**src/rtl/mips_lsu_pkg.sv**
```systemverilog
// Shared definitions for the MIPS Avalon load/store unit: op codes, FSM states
// and the request legality/alignment helpers.
package mips_lsu_pkg;

  localparam logic [2:0] OP_LB  = 3'd0;
  localparam logic [2:0] OP_LH  = 3'd1;
  localparam logic [2:0] OP_LW  = 3'd2;
  localparam logic [2:0] OP_LBU = 3'd4;
  localparam logic [2:0] OP_LHU = 3'd5;

  typedef enum logic [1:0] {
    ST_IDLE = 2'd0,
    ST_BUS  = 2'd1,
    ST_RESP = 2'd2
  } lsu_state_e;

  function automatic logic op_is_legal(input logic [2:0] op);
    return (op == OP_LB) || (op == OP_LH) || (op == OP_LW) ||
           (op == OP_LBU) || (op == OP_LHU);
  endfunction

  function automatic logic is_misaligned(input logic [2:0] op, input logic [1:0] offset);
    logic bad;
    bad = 1'b0;
    case (op)
      OP_LH, OP_LHU: bad = offset[0];
      OP_LW:         bad = (offset != 2'b00);
      default:       bad = 1'b0;
    endcase
    return bad;
  endfunction

endpackage

```
**src/rtl/mips_lsu_lane.sv**
```systemverilog
// Byte-lane steering: store byteenable/replicated writedata and load-data
// extraction with sign or zero extension.
module mips_lsu_lane
  import mips_lsu_pkg::*;
(
  input  logic [2:0]  op,
  input  logic [1:0]  offset,
  input  logic [31:0] wdata,
  input  logic [31:0] readdata,
  output logic [3:0]  byteenable,
  output logic [31:0] writedata,
  output logic [31:0] load_data
);

  logic [31:0] shifted;

  assign shifted = readdata >> {offset, 3'b000};

  always_comb begin
    byteenable = 4'b0000;
    writedata  = wdata;
    load_data  = 32'd0;
    case (op)
      OP_LB, OP_LBU: begin
        byteenable = 4'b0001 << offset;
        writedata  = {4{wdata[7:0]}};
      end
      OP_LH, OP_LHU: begin
        byteenable = 4'b0011 << offset;
        writedata  = {2{wdata[15:0]}};
      end
      OP_LW: begin
        byteenable = 4'b1111;
        writedata  = wdata;
      end
      default: begin
        byteenable = 4'b0000;
        writedata  = wdata;
      end
    endcase
    case (op)
      OP_LB:   load_data = {{24{shifted[7]}}, shifted[7:0]};
      OP_LBU:  load_data = {24'd0, shifted[7:0]};
      OP_LH:   load_data = {{16{shifted[15]}}, shifted[15:0]};
      OP_LHU:  load_data = {16'd0, shifted[15:0]};
      OP_LW:   load_data = readdata;
      default: load_data = 32'd0;
    endcase
  end

endmodule

```
**src/rtl/mips_avalon_lsu.sv**
```systemverilog
// Load/store unit: accepts one core request at a time, runs it as a single
// word-aligned Avalon-MM transfer and returns a one-cycle response.
module mips_avalon_lsu
  import mips_lsu_pkg::*;
#(
  parameter int WAIT_CNT_WIDTH = 16
) (
  input  logic                      clk,
  input  logic                      rst,
  input  logic                      req_valid,
  output logic                      req_ready,
  input  logic                      req_write,
  input  logic [2:0]                req_op,
  input  logic [31:0]               req_addr,
  input  logic [31:0]               req_wdata,
  output logic                      resp_valid,
  output logic [31:0]               resp_rdata,
  output logic                      resp_err,
  output logic [31:0]               avm_address,
  output logic                      avm_read,
  output logic                      avm_write,
  output logic [31:0]               avm_writedata,
  output logic [3:0]                avm_byteenable,
  input  logic                      avm_waitrequest,
  input  logic [31:0]               avm_readdata,
  output logic [WAIT_CNT_WIDTH-1:0] stall_cycles
);

  lsu_state_e  state, state_next;
  logic        write_q;
  logic        err_q;
  logic [2:0]  op_q;
  logic [1:0]  offset_q;
  logic [31:0] rdata_q;

  logic [2:0]  lane_op;
  logic [1:0]  lane_offset;
  logic [3:0]  lane_be;
  logic [31:0] lane_wdata;
  logic [31:0] lane_load;
  logic        req_bad;
  logic        accept;
  logic        bus_done;

  // In IDLE the lanes look at the incoming request so the bus outputs can be
  // registered on the accept edge; afterwards they use the latched request.
  assign lane_op     = (state == ST_IDLE) ? req_op : op_q;
  assign lane_offset = (state == ST_IDLE) ? req_addr[1:0] : offset_q;

  mips_lsu_lane u_lane (
    .op         (lane_op),
    .offset     (lane_offset),
    .wdata      (req_wdata),
    .readdata   (avm_readdata),
    .byteenable (lane_be),
    .writedata  (lane_wdata),
    .load_data  (lane_load)
  );

  assign req_bad  = !op_is_legal(req_op) || is_misaligned(req_op, req_addr[1:0]);
  assign accept   = (state == ST_IDLE) && req_valid;
  assign bus_done = (state == ST_BUS) && !avm_waitrequest;

  always_comb begin
    state_next = state;
    case (state)
      ST_IDLE: if (req_valid) state_next = req_bad ? ST_RESP : ST_BUS;
      ST_BUS:  if (!avm_waitrequest) state_next = ST_RESP;
      ST_RESP: state_next = ST_IDLE;
      default: state_next = ST_IDLE;
    endcase
  end

  always_ff @(posedge clk or posedge rst) begin
    if (rst) begin
      state          <= ST_IDLE;
      write_q        <= 1'b0;
      err_q          <= 1'b0;
      op_q           <= 3'd0;
      offset_q       <= 2'd0;
      rdata_q        <= 32'd0;
      avm_address    <= 32'd0;
      avm_read       <= 1'b0;
      avm_write      <= 1'b0;
      avm_writedata  <= 32'd0;
      avm_byteenable <= 4'd0;
    end else begin
      state <= state_next;
      if (accept) begin
        write_q  <= req_write;
        op_q     <= req_op;
        offset_q <= req_addr[1:0];
        rdata_q  <= 32'd0;
        err_q    <= req_bad;
        if (!req_bad) begin
          avm_address    <= {req_addr[31:2], 2'b00};
          avm_read       <= !req_write;
          avm_write      <= req_write;
          avm_writedata  <= lane_wdata;
          avm_byteenable <= lane_be;
        end
      end
      if (bus_done) begin
        avm_read  <= 1'b0;
        avm_write <= 1'b0;
        if (!write_q) rdata_q <= lane_load;
      end
    end
  end

  always_ff @(posedge clk or posedge rst) begin
    if (rst) begin
      stall_cycles <= '0;
    end else if ((avm_read || avm_write) && avm_waitrequest && (stall_cycles != '1)) begin
      stall_cycles <= stall_cycles + 1'b1;
    end
  end

  assign req_ready  = (state == ST_IDLE);
  assign resp_valid = (state == ST_RESP);
  assign resp_err   = (state == ST_RESP) && err_q;
  assign resp_rdata = (state == ST_RESP) ? rdata_q : 32'd0;

endmodule

```
**config.mk**
```make
export PLATFORM = ihp-sg13g2
export DESIGN_NAME = mips_avalon_lsu
export DESIGN_NICKNAME = d
export VERILOG_FILES = /design/src/rtl/mips_lsu_pkg.sv /design/src/rtl/mips_lsu_lane.sv /design/src/rtl/mips_avalon_lsu.sv
export SDC_FILE = /design/constraint.sdc
export NUM_CORES = 1
export LEC_CHECK = 0
export BUFFER_PORTS_ARGS = -buffer_cell sg13g2_buf_1
export CAP_MARGIN = 10
export CORE_MARGIN = 35
export CORE_UTILIZATION = 29
export DETAILED_ROUTE_END_ITERATION = 7
export GPL_TIMING_DRIVEN = 1
export PLACE_DENSITY = 0.62
export RECOVER_POWER = 25
export SYNTH_ARGS = -nofsm -noshare
export SYNTH_HDL_FRONTEND = slang
export SYNTH_SLANG_ARGS = --single-unit
```
**constraint.sdc**
```tcl
create_clock -name clk -period 4.3 [get_ports clk]
set_clock_uncertainty 0.05 [all_clocks]
set_input_delay 0.86 -clock clk [delete_from_list [all_inputs] [get_ports clk]]
set_output_delay 0.86 -clock clk [all_outputs]
set_load 0.1 [all_outputs]
```
Word-level counts from Yosys, hierarchy flattened
Cells that the tools add are included.

operators by class
  add/sub/neg operators = 1
  equality and inequality tests = 14
  shifts and indexed selects = 3
  multiplexer cells = 20
  bitwise logic cells = 1
  reductions and logical operators = 25

operator list
  cell                     number
  $pmux W32 S5             1
  $mux W32                 4
  $pmux W32 S2             1
  $shr A32 B5 Y16          1
  $add A16 B1 Y16 const B  1
  $ne A16 B16 Y1 const B   1
  $eq A3 B3 Y1 const B     4
  $pmux W4 S3              1
  $mux W2                  4
  $eq A3 B1 Y1 const B     2
  $eq A3 B2 Y1 const B     2
  $logic_not A3 Y1         2
  $logic_or A1 B1 Y1       6
  $mux W1                  6
  $reduce_and A2 Y1        3
  $reduce_or A2 Y1         3
  $logic_and A1 B1 Y1      5
  $ne A2 B2 Y1 const B     2
  $pmux W2 S2              1
  $reduce_bool A2 Y1       2
  $shl A1 B2 Y4 const A    1
  $shl A2 B2 Y4 const A    1
  $logic_not A1 Y1         3
  $mux W3                  1
  other kinds (6)          6

storage, ports and cells
  register bits = 125
  word-level logic and storage cells = 76

Logic depth before layout (Yosys ltp)
Gate-level depths: netlist of the first run.

  depth in word-level cells = 10
  depth in mapped cells = 10
  mapped depth without buffers = 7

By module
Synthesis of the first run repeated with hierarchy kept, for this count alone.

second synthesis, totals
  cell total of the unflattened synthesis = 595
  area, all modules = 11860.0 sq um

modules (own cells, without submodules)
  module           instances  cells each  area an instance (sq um)
  mips_avalon_lsu  1          404         9917.4
  mips_lsu_lane    1          191         1942.6

Worst setup path after synthesis of the first run
No wires, ideal clock.

  path kind = register to output
  from = register state[1]
  to = output port resp_rdata[22]
  arrival = 1274 ps
  slack = 2116 ps
  stages on the path, launching flop included = 5
  path buffers = 2
  path through = dfrbpq_1 -> nor2b_1 -> buf_1 -> buf_1 -> and2_1

between the ends
  cells in the longest elaborated chain, start to end = 2

ends and longest elaborated chain
  element                 line                    source
  start, declared         mips_avalon_lsu.sv:29   lsu_state_e state, state_next;
  start signal, assigned  mips_avalon_lsu.sv:88   state <= state_next;
  $eq A2 B2 Y1            n/a
  via resp_valid          mips_avalon_lsu.sv:16   output logic resp_valid,
  $mux W32                mips_avalon_lsu.sv:122  assign resp_rdata = (state == ST_RESP) ? rdata_q : 32'd0;
  end, declared           mips_avalon_lsu.sv:17   output logic [31:0] resp_rdata,

The timed path passes the listed nets, and every way through them passes these cells.

Worst setup path in the final report of the first run
  from = register state[1]
  to = output port resp_rdata[0]

between the ends
  cells in the longest elaborated chain, start to end = 2

ends and longest elaborated chain
  element       line
  $eq A2 B2 Y1  mips_avalon_lsu.sv:122
  $mux W32      mips_avalon_lsu.sv:122

Every way passes these cells.

==> impl_metrics.yaml, run 1 <==
global_route:
  grt_max_degree: 17
  grt_pass1_wl_mm: 47.4
  antenna_found_initial: 0
  grt_pass1_vias: 5647
  track_usage_pct: 6.01
  overflow: 0
pwr:
  power.leakage_uw: 1.56
  pwr_density_cell_nw_per_um2: 400
  pwr-share-clk_pct: 26.8
  switchingPower_uw: 2170
  peakVddDrop_uv: 4610
  swShare_pct: 37.5
  internal_power_uw: 3620
  pwr-share-seq_pct: 38.6
  pwr-share-comb_pct: 34.6
floorplan:
  io_pins: 225
  die-area_sq_um: 71500
  start_util_pct: 29.7
  n_tap_cell: 0
  num_rows: 51
  die_w_um: 267
  die_h_um: 267
  coreArea_sq_um: 38000
cells_and_area:
  diodes: 0
  layout.nets: 994
  syn2layout_area_growth_pct: 27.9
  drive_above_1_share_pct: 6.51
  fin_area_sq_um: 14500
  utilization_pct: 38.0
setup_path:
  ff2ff_setup_slack_ns: 2.26
  critPathMostFrequentCell: "buf_1"
  reg2regPathDepth: 9
  end_kind: "primary output"
  path_depth: 6
  crit_chain: "nor2b_1 -> buf_1 -> buf_1 -> buf_1 -> and2_1 -> buf_1"
  cp-start-kind: "register"
  crit_type: "reg2out"
  cp_top_family: "buffers and inverters"
  path_buf_inv: 4
  r2r-start: "state[0]"
  cp.required_ns: 3.39
  slowest_stage: "buf_1"
  r2r_end: "avm_address[6]"
  worst_ep_arrival_time_ns: 1.77
  critPathMaxStageDelay_ns: 0.35
  path_max_fanout: 8
worst_hold_path:
  whs_path_depth: 2
  holdCritStartpoint: "avm_writedata[30]"
  hp-class: "reg2reg"
  worstHoldEndpoint: "avm_writedata[30]"
status:
  run_status: "finished with violations"
  violations: "max-fanout violations"
clock_tree:
  clkSinkCount: 125
  cts_buffer_depth: 3
  clock_latency_ns: 0.36
  htreeDepth: 5
  numCtsBuffers: 49
  path_clk_slew_ns: 0.03
  cts_setup_buffers: 0
  cts_tree: "built"
  ctsResizeCount: 0
  cts_hold_buf: 0
  cts_root_buf: "buf_8"
route:
  vias_per_cell: 5.97
  wire_per_inst_um: 37.1
  metal2Wirelength_mm: 18.1
  metal3_length_mm: 14.2
  wirelength_mm: 33.1
  num_vias: 5322
  drt-initial-drc-count: 280
  wl_metal4_um: 724
  ant_nets: 0
  drcViolationCount: 0
  firstDrtPassIters: 4
  highest_layer: "Metal4"
timing:
  setup_viol_count_final: 0
  finalHoldViolCount: 0
  slew_headroom_pct: 81.0
  fin_crit_ns: 2.68
  finalSetupTns_ns: 0
  drv_slew: 0
  rsz0062_at_grt: "false"
  max_slew.worst_pin.slew_ns: 0.478
  max_freq_mhz: 372
  drv_fanout: 1
  min_period_over_period_pct: 62.4
synthesis:
  seq_area_frac_synth_pct: 54.2
  ys_seq_elements: 125
  ys_types: 35
  ys.flop_type: "dfrbpq_1"
  ys_warn_count: 1
  synthCells: 598
  synthesis.area_sq_um: 11300
  avgSynthCellArea_sq_um: 18.9
placement:
  dp_hpwl_mm: 27.4
  place_congestion: 0.565
  placed_cell_area_sq_um: 12900
  port_buffers: 222
run:
  maxCapViolCount: 0
## worst reg2reg max path: cells and delay by family (launching register included)
family	cells	stage delay [ns]
AND/OR/NAND/NOR	3	0.43
buffers and inverters	5	1.01
multiplexers	1	0.22
flip-flops	1	0.23
## registers in the layout, indices dropped and copies added, names as in the netlist
name and cells:
avm_write 1, err_q 1, state 2, write_q 1, offset_q 2, avm_writedata 32, avm_address 30, stall_cycles 16
op_q 3, rdata_q 32, avm_read 1, avm_byteenable 4
## logic make-up after synthesis
| kind of cell | synth area share, % |
|---|---|
| XOR/XNOR | 0.899 |
| AND/OR/NAND/NOR | 14.5 |
| flip-flops | 54.2 |
| AO/OA/AOI/OAI | 10.1 |
| other | 0.0642 |
| buffers and inverters | 4.81 |
| multiplexers | 15.5 |
## cell type report
| class | instances | area [sq um] |
|---|---|---|
| tie | 2 | 14.5 |
| clock buffer | 49 | 1500 |
| clock inverter | 3 | 16.3 |
| fill | 2412 | 23600 |
| sequential | 125 | 6120 |
| timing repair buffer | 287 | 2080 |
| inverter | 16 | 87.1 |
| multi-input combinational | 409 | 4630 |
## cells in the mapped netlist, types with 2 or more instances
cell type | n | area share (%)
nand2b_1 | 11 | 0.88
mux2_2 | 3 | 0.53
a22oi_1 | 23 | 2.2
or2_1 | 4 | 0.32
buf_2 | 15 | 1.2
nor2b_1 | 8 | 0.64
mux2_1 | 91 | 15
a21oi_1 | 28 | 2.2
nor3_2 | 2 | 0.29
inv_1 | 15 | 0.72
dfrbpq_1 | 125 | 54
buf_1 | 25 | 1.6
nand3b_1 | 2 | 0.22
buf_4 | 3 | 0.39
buf_8 | 4 | 0.83
nand3_1 | 24 | 1.9
nor4_1 | 3 | 0.29
nand2_1 | 69 | 4.4
nor2_1 | 25 | 1.6
xnor2_1 | 5 | 0.64
a21o_1 | 5 | 0.56
nor3_1 | 3 | 0.24
a221oi_1 | 9 | 1.2
o21ai_1 | 47 | 3.8
and2_1 | 38 | 3.0
xor2_1 | 2 | 0.26
## cells in the final DEF, fill, tap and decap left out, types with 24 or more instances in the layout
master,instances
a21oi_1,28
and2_1,38
buf_1,286
buf_8,33
dfrbpq_1,125
mux2_1,91
nand2_1,69
nand3_1,24
nor2_1,25
o21ai_1,47
## layer usage
| layer | up-vias | GRT usage, % |
|---|---|---|
| Metal5 | - | 0 |
| Metal4 | 0 | 0 |
| Metal3 | 84 | 9.19 |
| Metal2 | 2482 | 15.5 |
| Metal1 | 2756 | - |
## power by group through the flow
stage                     registers (uW)  logic (uW)  clock network, uW
after CTS                           2240        2030               1570
after detailed placement            2250        2020                  0
after floorplan                     3270         601                  0
final                               2230        2000               1550
after global placement              2250        2010                  0
after global routing                2270        2110               1630
## metrics by stage
stage	power [uW]	setup WS (ns)	hold slack, ns	instances
detailed placement	4270	1.71	0.225	839
global placement	4260	1.75	0.224	839
CTS	5840	1.56	0.231	891
global route	6010	1.42	0.245	891
floorplan	3880	1.04	0.216	599
finish	5790	1.62	0.231	891
## worst max-delay path by stage
| stage | start | to | slack, ns |
|---|---|---|---|
| final | state[1] | resp_rdata[0] | 1.62 |
| after global routing | state[1] | resp_rdata[0] | 1.42 |
| after CTS | state[1] | resp_rdata[0] | 1.56 |
| after detailed placement | req_op[0] | avm_address[6] | 1.71 |
| after global placement | req_op[0] | avm_address[8] | 1.75 |
| after floorplan | rst | avm_address[10] | 1.04 |
(Power assumes the default switching activity.)
==> run 2, diff against run 1 <==
==> constraint.sdc (replaced) <==
create_clock -name clk -period 2.6 [get_ports clk]
set_clock_uncertainty 0.05 [all_clocks]
set_input_delay 0.52 -clock clk [delete_from_list [all_inputs] [get_ports clk]]
set_output_delay 0.52 -clock clk [all_outputs]
set_load 0.1 [all_outputs]
==> impl_metrics.yaml, run 2 (synthesis results as in run 1) <==
pwr:
  switchingPower_uw: 3600
  peakVddDrop_uv: 9270
  pwr-share-clk_pct: 26.8
  power_uw: 9580
  power.leakage_uw: 1.56
  swShare_pct: 37.6
  pwr_density_cell_nw_per_um2: 661
  internal_power_uw: 5980
  pwr-share-seq_pct: 38.6
  pwr-share-comb_pct: 34.7
placement:
  dp_hpwl_mm: 27.4
  place_congestion: 0.564
  port_buffers: 222
  pre_cts_ws_ns: 0.602
  placed_cell_area_sq_um: 13000
floorplan:
  die_h_um: 267
  start_util_pct: 29.7
  num_rows: 51
  n_tap_cell: 0
  die_w_um: 267
  coreArea_sq_um: 38000
  io_pins: 225
  die-area_sq_um: 71500
timing:
  rsz0062_at_grt: "false"
  slew_headroom_pct: 80.6
  max_slew.worst_pin.slew_ns: 0.486
  drv_slew: 0
  setup_viol_count_final: 0
  finalSetupTns_ns: 0
  min_period_over_period_pct: 86.2
  finalHoldViolCount: 0
  setup_slack_ns: 0.360
  fin_crit_ns: 2.24
  max_freq_mhz: 446
  drv_fanout: 1
status:
  violations: "max-fanout violations"
  run_status: "finished with violations"
setup_path:
  reg2regPathDepth: 8
  worst_ep_arrival_time_ns: 1.67
  cp_top_family: "buffers and inverters"
  r2r_end: "rdata_q[28]"
  critPathMaxStageDelay_ns: 0.35
  path_max_fanout: 7
  cp.required_ns: 2.03
  critPathMostFrequentCell: "buf_1"
  r2r-start: "state[0]"
  ff2ff_setup_slack_ns: 0.70
  end_kind: "primary output"
  cp-start-kind: "register"
  crit_chain: "nor2b_1 -> buf_1 -> buf_1 -> and2_1 -> buf_1"
  slowest_stage: "buf_1"
  crit_type: "reg2out"
  path_buf_inv: 3
clock_tree:
  cts_setup_buffers: 0
  cts_tree: "built"
  numCtsBuffers: 49
  htreeDepth: 5
  path_clk_slew_ns: 0.02
  cts_root_buf: "buf_8"
  clkSinkCount: 125
  ctsResizeCount: 0
  cts_buffer_depth: 3
  clock_latency_ns: 0.37
  cts_hold_buf: 0
worst_hold_path:
  hp-class: "reg2reg"
  whs_path_depth: 2
  holdCritStartpoint: "avm_writedata[24]"
  worstHoldEndpoint: "avm_writedata[24]"
cells_and_area:
  layout_common_cells: "buf_1 (291), dfrbpq_1 (125), mux2_1 (91), nand2_1 (69), o21ai_1 (47)"
  diodes: 0
  layout.cells.most_common: "buf_1"
  layout.nets: 998
  reg.largest.list: "avm_writedata (32), rdata_q (32), avm_address (30)"
  syn2layout_area_growth_pct: 28.2
  fill_cells: 2393
  drive_above_1_share_pct: 6.48
  fin_area_sq_um: 14500
route:
  wire_per_inst_um: 36.7
  vias_per_cell: 6.01
  ant_nets: 0
  firstDrtPassIters: 4
  drcViolationCount: 0
  wirelength_mm: 32.8
  drt-initial-drc-count: 263
  num_vias: 5377
global_route:
  overflow: 0
  grt_pass1_vias: 5597
  track_usage_pct: 5.93
  antenna_found_initial: 0
  grt_pass1_wl_mm: 46.6
  grt_max_degree: 17
run:
  maxCapViolCount: 0
==> run 2: cell types whose count changed in the layout (fill, tap and decap cells not counted) <==
| cell | change |
|---|---|
| buf_1 | +5 |
| inv_1 | -1 |
| inv_2 | +1 |
| buf_2 | -1 |
==> run 2: how the worst max path moves through the flow <==
| stage | from | to | slack (ns) | cells past startpoint |
|---|---|---|---|---|
| 2_1_floorplan | rst | avm_address[10] | 0.73 | 1 |
| 6_report | state[1] | resp_rdata[22] | 0.36 | 5 |
| 3_5_place_dp | req_op[0] | avm_address[4] | 0.60 | 8 |
| 4_1_cts | state[1] | resp_rdata[24] | 0.30 | 5 |
| 5_1_grt | state[1] | resp_rdata[26] | 0.20 | 5 |
| 3_3_place_gp | req_op[0] | avm_address[8] | 0.69 | 8 |
==> run 2: power by group through the flow <==
stage | clock network (uW) | registers, uW | logic [uW]
finish | 2560 | 3700 | 3320
CTS | 2590 | 3710 | 3360
floorplan | 0 | 5400 | 993
detailed placement | 0 | 3720 | 3340
global route | 2690 | 3750 | 3480
global placement | 0 | 3710 | 3330
==> run 2: layout make-up <==
type | instances | area, sq um | area share, %
clock buffer | 49 | 1500 | 10.4
clock inverter | 3 | 16.3 | 0.113
inverter | 16 | 88.9 | 0.613
multi-input combinational | 409 | 4630 | 32.0
sequential | 125 | 6120 | 42.3
tie | 2 | 14.5 | 0.100
timing repair buffer | 291 | 2110 | 14.6
==> run 2: stage by stage <==
| step | util [%] | hold WS, ns | std cells |
|---|---|---|---|
| after floorplan | - | 0.216 | 599 |
| after global placement | 34.1 | 0.222 | 843 |
| after detailed placement | 34.1 | 0.224 | 843 |
| after CTS | 38.1 | 0.231 | 895 |
| after global routing | 38.1 | 0.251 | 895 |
| final | 38.1 | 0.229 | 895 |
==> run 2: layer usage <==
layer | up-vias | wire [um] | share of wire, % | GRT usage [%]
Metal1 | 2776 | - | - | -
Metal2 | 2509 | 17400 | 53 | 14.8
Metal3 | 92 | 14500 | 44 | 9.41
Metal4 | 0 | 911 | 2.8 | 0.0586
Metal5 | - | 0 | 0 | 0
==> run 2: worst register-to-register path, delay by kind of cell (launching register included) <==
family	cells	stage delay, ns
compound gates	1	0.12
flops	1	0.23
buf+inv	2	0.42
simple gates	3	0.42
mux	2	0.52
==> run 3, diff against run 2 <==
--- a/config.mk
+++ b/config.mk
@@ -8,10 +8,11 @@
 export BUFFER_PORTS_ARGS = -buffer_cell sg13g2_buf_1
 export CAP_MARGIN = 10
 export CORE_MARGIN = 35
-export CORE_UTILIZATION = 29
+export CORE_UTILIZATION = 50
+export CTS_CLUSTER_SIZE = 5
 export DETAILED_ROUTE_END_ITERATION = 7
-export GPL_TIMING_DRIVEN = 1
-export PLACE_DENSITY = 0.62
+export GPL_TIMING_DRIVEN = 0
+export PLACE_DENSITY = 0.92
 export RECOVER_POWER = 25
 export SYNTH_ARGS = -nofsm -noshare
 export SYNTH_HDL_FRONTEND = slang
==> impl_metrics.yaml, run 3 (synthesis results as in run 1) <==
setup_path:
  cp.required_ns: 2.78
  end_kind: "register"
  crit_chain: "or2_2 -> buf_8 -> buf_1 -> inv_2 -> nand2_1 -> buf_2 -> buf_1 -> or2_1 -> buf_4 -> buf_4 -> buf_1 -> buf_2 -> buf_1 -> o21ai_1"
  slowest_stage: "dfrbpq_1"
  path_max_fanout: 8
  ff2ff_setup_slack_ns: 0.31
  cp_top_family: "buffers and inverters"
  worst_ep_arrival_time_ns: 2.47
  r2r_end: "avm_writedata[30]"
  critPathMostFrequentCell: "buf_1"
  crit_type: "reg2reg"
  cp-start-kind: "register"
  path_buf_inv: 10
  r2r-start: "state[0]"
  critPathMaxStageDelay_ns: 0.24
  reg2regPathDepth: 14
clock_tree:
  clkSinkCount: 125
  cts_root_buf: "buf_8"
  cts_setup_buffers: 0
  clock_latency_ns: 0.37
  ctsResizeCount: 0
  cts_hold_buf: 0
  numCtsBuffers: 49
  cts_buffer_depth: 3
  cts_tree: "built"
  htreeDepth: 5
  path_clk_slew_ns: 0.02
timing:
  finalSetupTns_ns: 0
  finalHoldViolCount: 0
  slew_headroom_pct: 80.9
  setup_viol_count_final: 0
  drv_slew: 0
  max_freq_mhz: 436
  rsz0062_at_grt: "false"
  fin_crit_ns: 2.29
  min_period_over_period_pct: 88.1
  drv_fanout: 1
  max_slew.worst_pin.slew_ns: 0.480
route:
  drcViolationCount: 0
  ant_nets: 0
  wire_per_inst_um: 35.5
  drt-initial-drc-count: 428
  wl_metal4_mm: 2.04
  wirelength_mm: 32.9
  vias_per_cell: 6.27
  metal3_length_mm: 13.5
  metal2Wirelength_mm: 17.4
  firstDrtPassIters: 4
  num_vias: 5809
pwr:
  power.leakage_uw: 0.578
  swShare_pct: 37.6
  pwr_density_cell_nw_per_um2: 653
  switchingPower_uw: 3650
  pwr-share-seq_pct: 38.1
  internal_power_uw: 6050
  pwr-share-comb_pct: 35.5
  pwr-share-clk_pct: 26.4
  peakVddDrop_uv: 5410
cells_and_area:
  reg.largest.list: "avm_writedata (32), rdata_q (32), avm_address (30)"
  diodes: 0
  syn2layout_area_growth_pct: 31.2
  stdcell_count: 927
  layout.nets: 1030
  layout.cells.most_common: "buf_1"
  drive_above_1_share_pct: 8.74
  layout_common_cells: "buf_1 (301), dfrbpq_1 (125), mux2_1 (91), nand2_1 (69), o21ai_1 (47)"
worst_hold_path:
  whs_path_depth: 2
  worstHoldEndpoint: "avm_byteenable[3]"
  hp-class: "reg2reg"
  holdCritStartpoint: "avm_byteenable[3]"
global_route:
  antenna_found_initial: 0
  grt_max_degree: 17
  grt_pass1_wl_mm: 47.3
  grt_pass1_vias: 5868
  track_usage_pct: 8.86
  overflow: 0
floorplan:
  die-area_sq_um: 48600
  die_h_um: 220
  die_w_um: 220
  num_rows: 39
  coreArea_sq_um: 22100
  n_tap_cell: 0
  io_pins: 225
  start_util_pct: 51.1
status:
  run_status: "finished with violations"
  violations: "max-fanout violations"
placement:
  place_congestion: 0.587
  port_buffers: 221
  dp_hpwl_mm: 26.6
  place_inst: 875
run:
  maxCapViolCount: 0
run 3: layout make-up:
type                    instances  area [sq um]
fillers                      1021          7310
flip-flops and latches        125          6120
multi-input cells             409          4630
repair buffers                276          2000
clock buffers                  49          1500
plain buffers                  47           455
inverters                      16          90.7
clock inverters                 3          16.3
tie cells                       2          14.5
run 3: worst min-delay path, cell delays in order, from the launching register on:
cell	delay, ns
dfrbpq_1	0.17
nand2_1	0.04
o21ai_1	0.04
run 3: through the flow:
step | cell area (sq um) | total power [uW] | utilization [%] | setup WS [ns] | hold WS [ns]
2_1_floorplan | 11300 | 6400 | - | 0.726 | 0.216
4_1_cts | 14800 | 9710 | 67.0 | 0.306 | 0.233
3_5_place_dp | 13300 | 7140 | 60.1 | 0.319 | 0.226
6_report | 14800 | 9700 | 67.0 | 0.308 | 0.232
5_1_grt | 14800 | 10000 | 67.0 | 0.122 | 0.250
3_3_place_gp | 12900 | 7030 | 58.3 | 0.263 | 0.220
run 3: power groups by stage:
stage               Sequential (uW)  Clock [uW]  Combinational, uW
floorplan                      5400           0                993
global placement               3690           0               3330
detailed placement             3710           0               3420
CTS                            3700        2570               3450
global route                   3750        2660               3590
finish                         3700        2560               3440
run 3: worst max path at each step:
| stage | slack [ns] | from | endpoint | cells after the start |
|---|---|---|---|---|
| 6_report | 0.31 | state[0] | avm_writedata[30] | 14 |
| 5_1_grt | 0.12 | state[0] | avm_writedata[30] | 14 |
| 3_3_place_gp | 0.26 | rst | avm_writedata[14] | 2 |
| 4_1_cts | 0.31 | state[0] | avm_writedata[30] | 14 |
| 3_5_place_dp | 0.32 | state[0] | avm_writedata[28] | 14 |
| 2_1_floorplan | 0.73 | rst | avm_address[10] | 1 |
run 3: layer usage:
layer	up-vias	GRT usage (%)	part of all wire, %
Metal1	2834	-	-
Metal2	2701	23.0	53
Metal3	272	12.9	41
Metal4	2	0.671	6.2
Metal5	-	0	0.052
